[config.mk]
export PLATFORM = ihp-sg13g2
export DESIGN_NAME = uart_rx_deser_multi
export DESIGN_NICKNAME = d
export VERILOG_FILES = /design/src/rtl/uart_rx_pkg.sv /design/src/rtl/uart_rx_strobe_gen.sv /design/src/rtl/uart_rx_deser_multi.sv
export SDC_FILE = /design/constraint.sdc
export NUM_CORES = 1
export LEC_CHECK = 0
export BUFFER_PORTS_ARGS = -buffer_cell sg13g2_buf_2
export CAP_MARGIN = 20
export CORE_UTILIZATION = 40
export DETAILED_ROUTE_END_ITERATION = 12
export MAX_ROUTING_LAYER = Metal4
export PLACE_DENSITY = 0.62
export SYNTH_ARGS = -nofsm -noshare
export SYNTH_HDL_FRONTEND = slang
export SYNTH_HIERARCHICAL = 1
export SYNTH_SLANG_ARGS = --single-unit
[constraint.sdc]
create_clock -name clk -period 2.15 [get_ports clk]
set_input_delay 0.215 -clock clk [delete_from_list [all_inputs] [get_ports clk]]
set_output_delay 0.215 -clock clk [all_outputs]
set_load 0.1 [all_outputs]
[src/rtl/uart_rx_pkg.sv]
// uart_rx_pkg: shared RX constants and the data-length type
package uart_rx_pkg;
  localparam int DATA_LEN_MIN = 5;
  typedef logic [3:0] len_t;
endpackage

[src/rtl/uart_rx_strobe_gen.sv]
// uart_rx_strobe_gen: fires on the last oversampling edge of a bit period
module uart_rx_strobe_gen #(
  parameter int WIDTH = 6
) (
  input  logic             enable,
  input  logic [WIDTH-1:0] edge_count,
  input  logic [WIDTH-1:0] prescale,
  output logic             strobe
);
  assign strobe = enable && (edge_count == prescale - WIDTH'(1));
endmodule

[src/rtl/uart_rx_deser_multi.sv]
// uart_rx_deser_multi: variable-length, bit-order-selectable UART data deserializer
module uart_rx_deser_multi
  import uart_rx_pkg::*;
#(
  parameter int MAX_DATA_WIDTH = 9,
  parameter int PRESCALE_WIDTH = 6
) (
  input  logic                      clk,
  input  logic                      rst_n,
  input  logic                      clear,
  input  logic                      enable,
  input  logic                      sampled_bit,
  input  logic [PRESCALE_WIDTH-1:0] edge_count,
  input  logic [PRESCALE_WIDTH-1:0] prescale,
  input  logic [3:0]                data_len,
  input  logic                      msb_first,
  output logic [MAX_DATA_WIDTH-1:0] p_data,
  output logic                      data_valid,
  output logic [3:0]                bit_count,
  output logic                      data_xor,
  output logic                      extra_bit
);
  localparam len_t LEN_MAX = len_t'(MAX_DATA_WIDTH);
  localparam logic [MAX_DATA_WIDTH-1:0] ONES = '1;
  logic strobe, cap;
  logic [MAX_DATA_WIDTH-1:0] shreg_q, shreg_d, shreg_nx, p_data_q, p_data_d;
  len_t bit_count_q, bit_count_d, len_q, len_d;
  logic data_xor_q, data_xor_d, extra_bit_q, extra_bit_d, order_q, order_d;
  logic data_valid_q, data_valid_d;

  uart_rx_strobe_gen #(.WIDTH(PRESCALE_WIDTH)) u_strobe (
    .enable     (enable),
    .edge_count (edge_count),
    .prescale   (prescale),
    .strobe     (strobe)
  );

  // clear restarts the frame; a strobe captures until full, then only flags overrun
  always_comb begin
    shreg_d      = shreg_q;
    p_data_d     = p_data_q;
    bit_count_d  = bit_count_q;
    len_d        = len_q;
    data_xor_d   = data_xor_q;
    extra_bit_d  = extra_bit_q;
    order_d      = order_q;
    data_valid_d = 1'b0;
    shreg_nx     = order_q ? {shreg_q[MAX_DATA_WIDTH-2:0], sampled_bit}
                           : {sampled_bit, shreg_q[MAX_DATA_WIDTH-1:1]};
    cap          = strobe && (bit_count_q < len_q);
    if (clear) begin
      shreg_d     = '0;
      bit_count_d = '0;
      data_xor_d  = 1'b0;
      extra_bit_d = 1'b0;
      len_d       = (data_len >= len_t'(DATA_LEN_MIN) && data_len <= LEN_MAX) ? data_len : LEN_MAX;
      order_d     = msb_first;
    end else if (cap) begin
      shreg_d     = shreg_nx;
      bit_count_d = bit_count_q + len_t'(1);
      data_xor_d  = data_xor_q ^ sampled_bit;
      if (bit_count_d == len_q) begin
        p_data_d     = order_q ? (shreg_nx & ~(ONES << len_q)) : (shreg_nx >> (LEN_MAX - len_q));
        data_valid_d = 1'b1;
      end
    end else if (strobe) begin
      extra_bit_d = 1'b1;
    end
  end

  // state register; reset restores the widest LSB-first configuration
  always_ff @(posedge clk) begin
    if (!rst_n) begin
      shreg_q      <= '0;
      p_data_q     <= '0;
      bit_count_q  <= '0;
      len_q        <= LEN_MAX;
      data_xor_q   <= 1'b0;
      extra_bit_q  <= 1'b0;
      order_q      <= 1'b0;
      data_valid_q <= 1'b0;
    end else begin
      shreg_q      <= shreg_d;
      p_data_q     <= p_data_d;
      bit_count_q  <= bit_count_d;
      len_q        <= len_d;
      data_xor_q   <= data_xor_d;
      extra_bit_q  <= extra_bit_d;
      order_q      <= order_d;
      data_valid_q <= data_valid_d;
    end
  end

  assign p_data     = p_data_q;
  assign data_valid = data_valid_q;
  assign bit_count  = bit_count_q;
  assign data_xor   = data_xor_q;
  assign extra_bit  = extra_bit_q;
endmodule

==> flow_summary.ini, run 1 <==
[clock_network]
cts_buffer_depth = 2
cts_resized = 0
insertion_delay_ps = 220
cts_root_buffer = buf_4
clkSlewWorstSetupHoldPaths_ps = 40
cts_made_buffers = 9
post-cts-setup-buffer-count = 0
cts.sinks = 30
hold_buffers = 0
cts_tree = built
htree_levels = 3

[setup_path]
cp_num_buf_inv = 3
reg2reg_slack_ps = 700
crit_path_start_kind = primary input
worstSetupPathType = in -> reg
worstPathMaxFanout = 7
cpPeakStageDelay_ps = 270
cp.arrival_ps = 1910
r2r_cells = 7
cp_cell_sequence = buf_2 -> nor4_2 -> xnor2_1 -> nand3_1 -> a221oi_1 -> nand3_1 -> a21o_1 -> a221oi_1 -> buf_1 -> buf_1 -> o21ai_1 -> nor2b_1
cp-end-kind = flip-flop
reg2reg_to = p_data[1]$_SDFFE_PN0P_
cp_slowest_cell = a221oi_1
cp.required_ps = 2240
reg2reg_from = len_q[0]$_SDFFE_PN1P_
critPathTopFamily = compound AO/OA/AOI/OAI gates

[floorplanning]
start_util_pct = 40.90
die_h_um = 135.2
tap-cell-count = 0
fp-row-count = 26
fp.dieW_um = 135.2
core_area_um2 = 9812
io_pins = 38
die_area_um2 = 18270

[sta]
finalSetupViolCount = 0
fin_crit_ps = 1812
slew_viol_final = 0
final.setup.tns_ps = 0
max_clock_freq_ghz = 0.5519
skew_ps = 3.236
hold_viol = 0
worst_pin_slew_ps = 270.7
drv_fanout = 0
slew_headroom_pct = 89.20
rsz0062_at_grt = false
fin_crit_sh_pct = 84.27

[global_route]
grt_pass1_vias = 2159
antenna_found_initial = 0
grt_max_degree = 9
grt_pass1_wl_um = 12740
grt_usage_pct = 8.650
grt.overflow.total = 0

[routing]
dr.first_iter.drc_count = 176
wire_per_inst_um = 21.77
first_pass_iters = 4
routed_wl_um = 7792
num_vias = 2120
via_per_inst = 5.922
antenna_left = 0
drcViolationCount = 0

[min_path]
min_from = rst_n
min_to = len_q[0]$_SDFFE_PN1P_
min_path_type = in -> reg
worst_hold_path.num_cells = 2

[power_and_ir_drop]
p_leak_nw = 333.3
combPwrFrac_pct = 9.8
power_switching_uw = 198.9
power_frac_seq_pct = 65.4
peakVddDrop_v = 0.002156
report.power.total_mw = 1.164
clkPwrFrac_pct = 24.7
p_per_area_nw_per_um2 = 249.4
power.internal_uw = 964.9
p_sw_share_pct = 17.08

[cells_and_area]
layout_commonest_cell = buf_2
synthToLayoutAreaGrowth_pct = 16.32
drive_above_1_share_pct = 14.25
n_antenna_cell = 0
num-fill-cells = 618
final_cell_mix = buf_2 (38), nor2_1 (30), dfrbpq_1 (30), tiehi (30), a21oi_1 (29)
fin_nets = 380

[yosys]
synth.top_cell.area_share_pct = 36.62
netlist_area_um2 = 4013
postSynthAreaPerCell_um2 = 14.49
yosysTopAreaCell = dfrbpq_1
synth_cell_types = 32
synth_ff_type = dfrbpq_1
ys_ff_latch = 30
ys_seq_area_share_pct = 36.62
synth_area_leaders = dfrbpq_1 (37%), a21oi_1 (6.6%), mux2_1 (5.9%)
yosys_warnings = 4
syn_inst = 277

[place]
portBuffers = 37
place.gp.congestion = 0.5391
hpwl_um = 6326

[outcome]
status = complete, no violations

[job]
maxCapViolCount = 0
power groups by stage:
stage                     Clock [mW]  Combinational (mW)  Sequential [mW]
final                          0.288               0.114            0.762
after global routing           0.327               0.127            0.761
after CTS                      0.301               0.113            0.761
after detailed placement           0               0.113            0.770
after global placement             0               0.112            0.770
after floorplan                    0              0.0833            0.768
worst register-to-register path, stage delays in order, from the launching register on:
cell,delay [ps]
dfrbpq_1,210
buf_1,200
inv_1,210
mux2_1,200
a221oi_1,120
nor4_1,190
nand3b_1,110
nor2b_1,100
Yosys cell counts (all sizes together), types with 9 or more instances:
| master | n |
|---|---|
| a22oi | 9 |
| inv | 11 |
| nor2b | 11 |
| nand2 | 21 |
| dfrbpq | 30 |
| mux2 | 13 |
| nor3 | 15 |
| a21oi | 29 |
| nand2b | 15 |
| o21ai | 15 |
| buf | 17 |
| nor2 | 30 |
| and2 | 9 |
stage by stage:
step                hold WS, ps  utilization, %  instance area, um^2  std cells  setup WS (ps)
CTS                       182.5           47.58                 4668        358          301.0
detailed placement        284.7           46.14                 4527        347          67.78
global route              167.3           47.58                 4668        358          115.1
floorplan                 287.9               -                 4224        306          368.5
finish                    189.7           47.58                 4668        358          338.2
global placement          292.6           46.14                 4527        347          187.3
worst max-delay path by stage:
stage | end | slack (ps) | cells after the start | from
finish | p_data[1]$_SDFFE_PN0P_ | 340 | 12 | prescale[2]
global placement | p_data[4]$_SDFFE_PN0P_ | 190 | 12 | prescale[2]
detailed placement | p_data[1]$_SDFFE_PN0P_ | 70 | 12 | prescale[2]
CTS | p_data[1]$_SDFFE_PN0P_ | 300 | 12 | prescale[2]
global route | p_data[6]$_SDFFE_PN0P_ | 120 | 12 | prescale[2]
floorplan | p_data[4]$_SDFFE_PN0P_ | 370 | 12 | prescale[2]
logic make-up (layout without fill, tap and decap cells):
group	after synthesis	in the layout	synth area share, %
DFF	30	30	36.62
xor gates and xnor gates	13	13	4.702
buffers and inverters	28	80	6.149
and+or+nand+nor	128	128	28.53
muxes	16	16	8.726
other	1	30	0.1808
AOI/OAI and AO/OA	61	61	15.09
registers in the layout, indices dropped and copies added, names as in the netlist:
signal	cells
bit_count	4
data_valid	1
data_xor	1
extra_bit	1
len_q	4
order_q	1
p_data	9
shreg_q	9
routing by layer:
layer   wire (um)  track usage [%]  vias to the layer above  share of wire, %
Metal1          -                -                     1114                 -
Metal2       4132            16.21                      956                53
Metal3       3339            9.481                       50                43
Metal4        320                0                        0               4.1
Metal5          0                -                        -                 0
area by class of cell:
class / count / area (um^2) / share of cell area [%]
clock buffers: 9 / 130.6 / 2.798
flip-flops and latches: 30 / 1470 / 31.48
multi-input cells: 218 / 2290 / 49.05
clock inverters: 2 / 10.89 / 0.2332
inverters: 11 / 59.88 / 1.283
repair buffers: 58 / 489.9 / 10.49
tie cells: 30 / 217.7 / 4.664
Power figures use the tool's default switching activity.
==> run 2: changes to the inputs <==
Clock period 2.15 ns to 1.7 ns, I/O delays scaled along.
==> flow_summary.ini, run 2 (synthesis gave the netlist of run 1 again) <==
[cells_and_area]
drive_above_1_share_pct = 14.89
synthToLayoutAreaGrowth_pct = 22.29
n_antenna_cell = 0
utilization_pct = 50.02
fin_nets = 398
num-fill-cells = 621
layout_commonest_cell = buf_2
final_cell_mix = buf_2 (37), buf_1 (33), nor2_1 (30), dfrbpq_1 (30), tiehi (30)
final_cells = 376

[setup_path]
crit_path_start_kind = primary input
cp-end-kind = flip-flop
cp.arrival_ps = 1700
worstSetupPathType = in -> reg
reg2reg_from = order_q$_SDFFE_PN0P_
cp.required_ps = 1800
worstPathMaxFanout = 7
crit_start = prescale[3]

[global_route]
grt_pass1_wl_um = 13090
grt_max_degree = 9
antenna_found_initial = 0
grt.overflow.total = 0
grt_pass1_vias = 2242
grt_usage_pct = 8.885

[floorplanning]
start_util_pct = 40.90
core_area_um2 = 9812
tap-cell-count = 0
die_h_um = 135.2
fp-row-count = 26
io_pins = 38
fp.dieW_um = 135.2
die_area_um2 = 18270

[routing]
drcViolationCount = 0
dr.first_iter.drc_count = 127
antenna_left = 0
via_per_inst = 5.625
wire_per_inst_um = 21.80
routed_wl_um = 8197
num_vias = 2115
first_pass_iters = 4

[clock_network]
cts_made_buffers = 9
cts.sinks = 30
clkSlewWorstSetupHoldPaths_ps = 40
cts_root_buffer = buf_4
cts_tree = built
insertion_delay_ps = 220
cts_buffer_depth = 2
htree_levels = 3

[sta]
max_clock_freq_ghz = 0.6269
skew_ps = 4.111
worst_slack_ps = 104.9
finalSetupViolCount = 0
worst_pin_slew_ps = 219.8
fin_crit_sh_pct = 93.83
slew_headroom_pct = 91.23
fin_crit_ps = 1595
slew_viol_final = 0
hold_viol = 0
final.setup.tns_ps = 0
drv_fanout = 0
rsz0062_at_grt = true

[outcome]
status = complete, no violations

[power_and_ir_drop]
clkPwrFrac_pct = 24.9
power.internal_mw = 1.233
p_leak_nw = 320.6
power_frac_seq_pct = 64.4
p_per_area_nw_per_um2 = 304.6
combPwrFrac_pct = 10.8
peakVddDrop_v = 0.003018
p_sw_share_pct = 17.51
report.power.total_mw = 1.495
power_switching_uw = 261.8

[place]
placedCellCount = 362
place.gp.congestion = 0.5489
hpwl_um = 6465
post-place-ws_ps = -103.8
portBuffers = 37

[job]
maxCapViolCount = 0

[min_path]
min_path_type = in -> reg
min_from = rst_n
[run 2: repair_timing]
item | 4_1_cts | 5_1_grt
hold buffers | 0 | 0
setup buffers | 0 | 3
endpoints found under the setup margin | 0 | 9
gates resized for setup | 0 | 6
[run 2: final cells by class]
class	count	area [um^2]	area share, %
multi-input combinational	218	2290	46.65
clock inverter	2	10.89	0.2218
sequential	30	1470	29.94
timing repair buffer	76	729.4	14.86
tie	30	217.7	4.436
inverter	11	59.88	1.220
clock buffer	9	130.6	2.662
[run 2: final timing paths]
| check | end | slack [ps] | cells after the start |
|---|---|---|---|
| worst max register to register | p_data[4]$_SDFFE_PN0P_ | 200 | 10 |
| worst min-delay path | len_q[0]$_SDFFE_PN1P_ | 140 | 2 |
| worst max-delay path | p_data[4]$_SDFFE_PN0P_ | 100 | 12 |
| worst min register to register | extra_bit$_SDFFE_PP0P_ | 290 | 2 |
[run 2: stage by stage]
stage          hold slack (ps)  area (um^2)
2_1_floorplan            280.8         4224
6_report                 142.3         4908
4_1_cts                  132.9         4810
3_5_place_dp             279.5         4668
3_3_place_gp             291.8         4661
5_1_grt                  131.4         4908
[run 2: critical path, cell delays in order]
cell,delay (ps)
buf_16,60
nor4_2,170
xnor2_1,120
nand3_1,80
a221oi_1,220
nand3b_1,130
a21o_1,150
a221oi_1,170
buf_2,160
buf_1,100
and4_1,150
nor3_2,40
[run 2: power groups by stage]
stage          clock [mW]  sequential, mW  combinational, mW
2_1_floorplan           0           0.971              0.105
3_3_place_gp            0           0.973              0.150
3_5_place_dp            0           0.973              0.151
4_1_cts             0.389           0.962              0.152
5_1_grt             0.422           0.962              0.178
6_report            0.372           0.962              0.161
[run 2: metal layers]
metal / up-vias / global-route usage, % / wire length [um]
Metal5: - / - / 0
Metal4: 0 / 0 / 200
Metal3: 29 / 10.02 / 3425
Metal2: 935 / 16.29 / 4571
Metal1: 1151 / - / -
==> run 3: changes to the inputs <==
Settings changed: CTS_BUF_LIST set to sg13g2_buf_4, GPL_TIMING_DRIVEN set to 0.
==> flow_summary.ini, run 3 (synthesis gave the netlist of run 1 again) <==
[outcome]
status = complete, but fails checks
violations = negative setup slack

[clock_network]
cts.sinks = 30
cts_root_buffer = buf_4
clkSlewWorstSetupHoldPaths_ps = 40
insertion_delay_ps = 230
cts_tree = built
cts_buffer_depth = 2
cts_made_buffers = 9
htree_levels = 3
hold_buffers = 0

[setup_path]
cp-end-kind = flip-flop
cpPeakStageDelay_ps = 180
cp_slowest_cell = nor4_2
critPathTopFamily = simple AND/OR/NAND/NOR gates
cp_cell_sequence = buf_16 -> nor4_2 -> xnor2_1 -> nand3_1 -> a221oi_1 -> buf_2 -> nand3_1 -> a21o_2 -> a221oi_1 -> buf_4 -> buf_8 -> buf_2 -> and4_1 -> nor3_2
cp.arrival_ps = 1870
cp.required_ps = 1810
worstPathMaxFanout = 5
worstSetupPathType = in -> reg
crit_path_start_kind = primary input
cp_num_buf_inv = 5

[routing]
wire_per_inst_um = 22.99
routed_wl_um = 8691
dr.first_iter.drc_count = 136
num_vias = 2257
via_per_inst = 5.971
first_pass_iters = 4
antenna_left = 0
drcViolationCount = 0

[cells_and_area]
drive_above_1_share_pct = 17.20
ff_latch_area_um2 = 1470
final_cells = 378
final_cell_mix = buf_2 (38), nor2_1 (30), dfrbpq_1 (30), tiehi (30), a21oi_1 (29)
layout_commonest_cell = buf_2
multi_input_area_um2 = 2299
n_antenna_cell = 0
synthToLayoutAreaGrowth_pct = 26.54
fin_nets = 400
utilization_pct = 51.76
num-fill-cells = 583

[global_route]
antenna_found_initial = 0
grt_pass1_vias = 2264
grt_max_degree = 9
grt_usage_pct = 9.550
grt.overflow.total = 0
grt_pass1_wl_um = 13860

[sta]
fin_crit_sh_pct = 103.7
slew_viol_final = 0
final.setup.tns_ps = -321.4
max_clock_freq_ghz = 0.5674
drv_fanout = 0
hold_viol = 0
rsz0062_at_grt = true
worst_slack_ps = -62.39
skew_ps = 3.491
worst_pin_slew_ps = 218.1
finalSetupViolCount = 9
fin_crit_ps = 1762
slew_headroom_pct = 91.30

[place]
portBuffers = 36
place.gp.congestion = 0.5509
hpwl_um = 6783
placedCellCount = 356

[job]
maxCapViolCount = 0

[min_path]
min_path_type = in -> reg

[floorplanning]
die_area_um2 = 18270
fp.dieW_um = 135.2
tap-cell-count = 0
die_h_um = 135.2
core_area_um2 = 9812
io_pins = 38
fp-row-count = 26
start_util_pct = 40.90

[power_and_ir_drop]
p_leak_nw = 320.7
peakVddDrop_v = 0.002451
p_per_area_nw_per_um2 = 294.9
report.power.total_mw = 1.498
==> run 3: worst paths after layout <==
kind / start / end / slack, ps / cells after the start
hold / removal: rst_n / data_valid$_SDFF_PP0_ / 100 / 2
setup / recovery: prescale[3] / p_data[4]$_SDFFE_PN0P_ / -60 / 14
setup reg to reg: len_q[1]$_SDFFE_PN0P_ / p_data[1]$_SDFFE_PN0P_ / 90 / 8
hold reg to reg: extra_bit$_SDFFE_PP0P_ / extra_bit$_SDFFE_PP0P_ / 280 / 2
==> run 3: timing repair <==
item,4_1_cts,5_1_grt
gates resized for setup,13,8
gates cloned,0,0
setup buffers,12,1
setup endpoints to repair,19,19
pin swaps,11,10
==> run 3: routing by layer <==
layer   share of wire, %  GRT usage (%)  routed length [um]  vias to the layer above
Metal3                42          10.04                3655                       57
Metal2                55          18.46                4773                     1042
Metal1                 -              -                   -                     1158
Metal5                 0              -                   0                        -
Metal4               3.0              0                 262                        0
==> run 3: final cells by class <==
type | count | share of cell area (%)
Multi-Input combinational cell | 218 | 45.27
Sequential cell | 30 | 28.94
Clock buffer | 9 | 2.572
Tie cell | 30 | 4.287
Timing Repair Buffer | 62 | 13.61
Inverter | 11 | 1.179
Buffer | 16 | 3.930
Clock inverter | 2 | 0.2144
==> run 3: report_power, final <==
| group | switching, mW | total [mW] | internal (mW) |
|---|---|---|---|
| clock network | 0.171 | 0.367 | 0.196 |
| registers | 0.00307 | 0.960 | 0.957 |
| logic | 0.0868 | 0.171 | 0.0840 |
| total | 0.260 | 1.50 | 1.24 |
==> run 3: stage by stage <==
| step | hold WS, ps | instance area [um^2] | worst slack, ps |
|---|---|---|---|
| after floorplan | 280.8 | 4224 | -36.49 |
| after global placement | 276.3 | 4551 | -415.1 |
| after detailed placement | 277.3 | 4652 | -831.4 |
| after CTS | 97.23 | 5019 | -55.43 |
| after global routing | 84.78 | 5079 | -162.7 |
| final | 103.8 | 5079 | -62.39 |
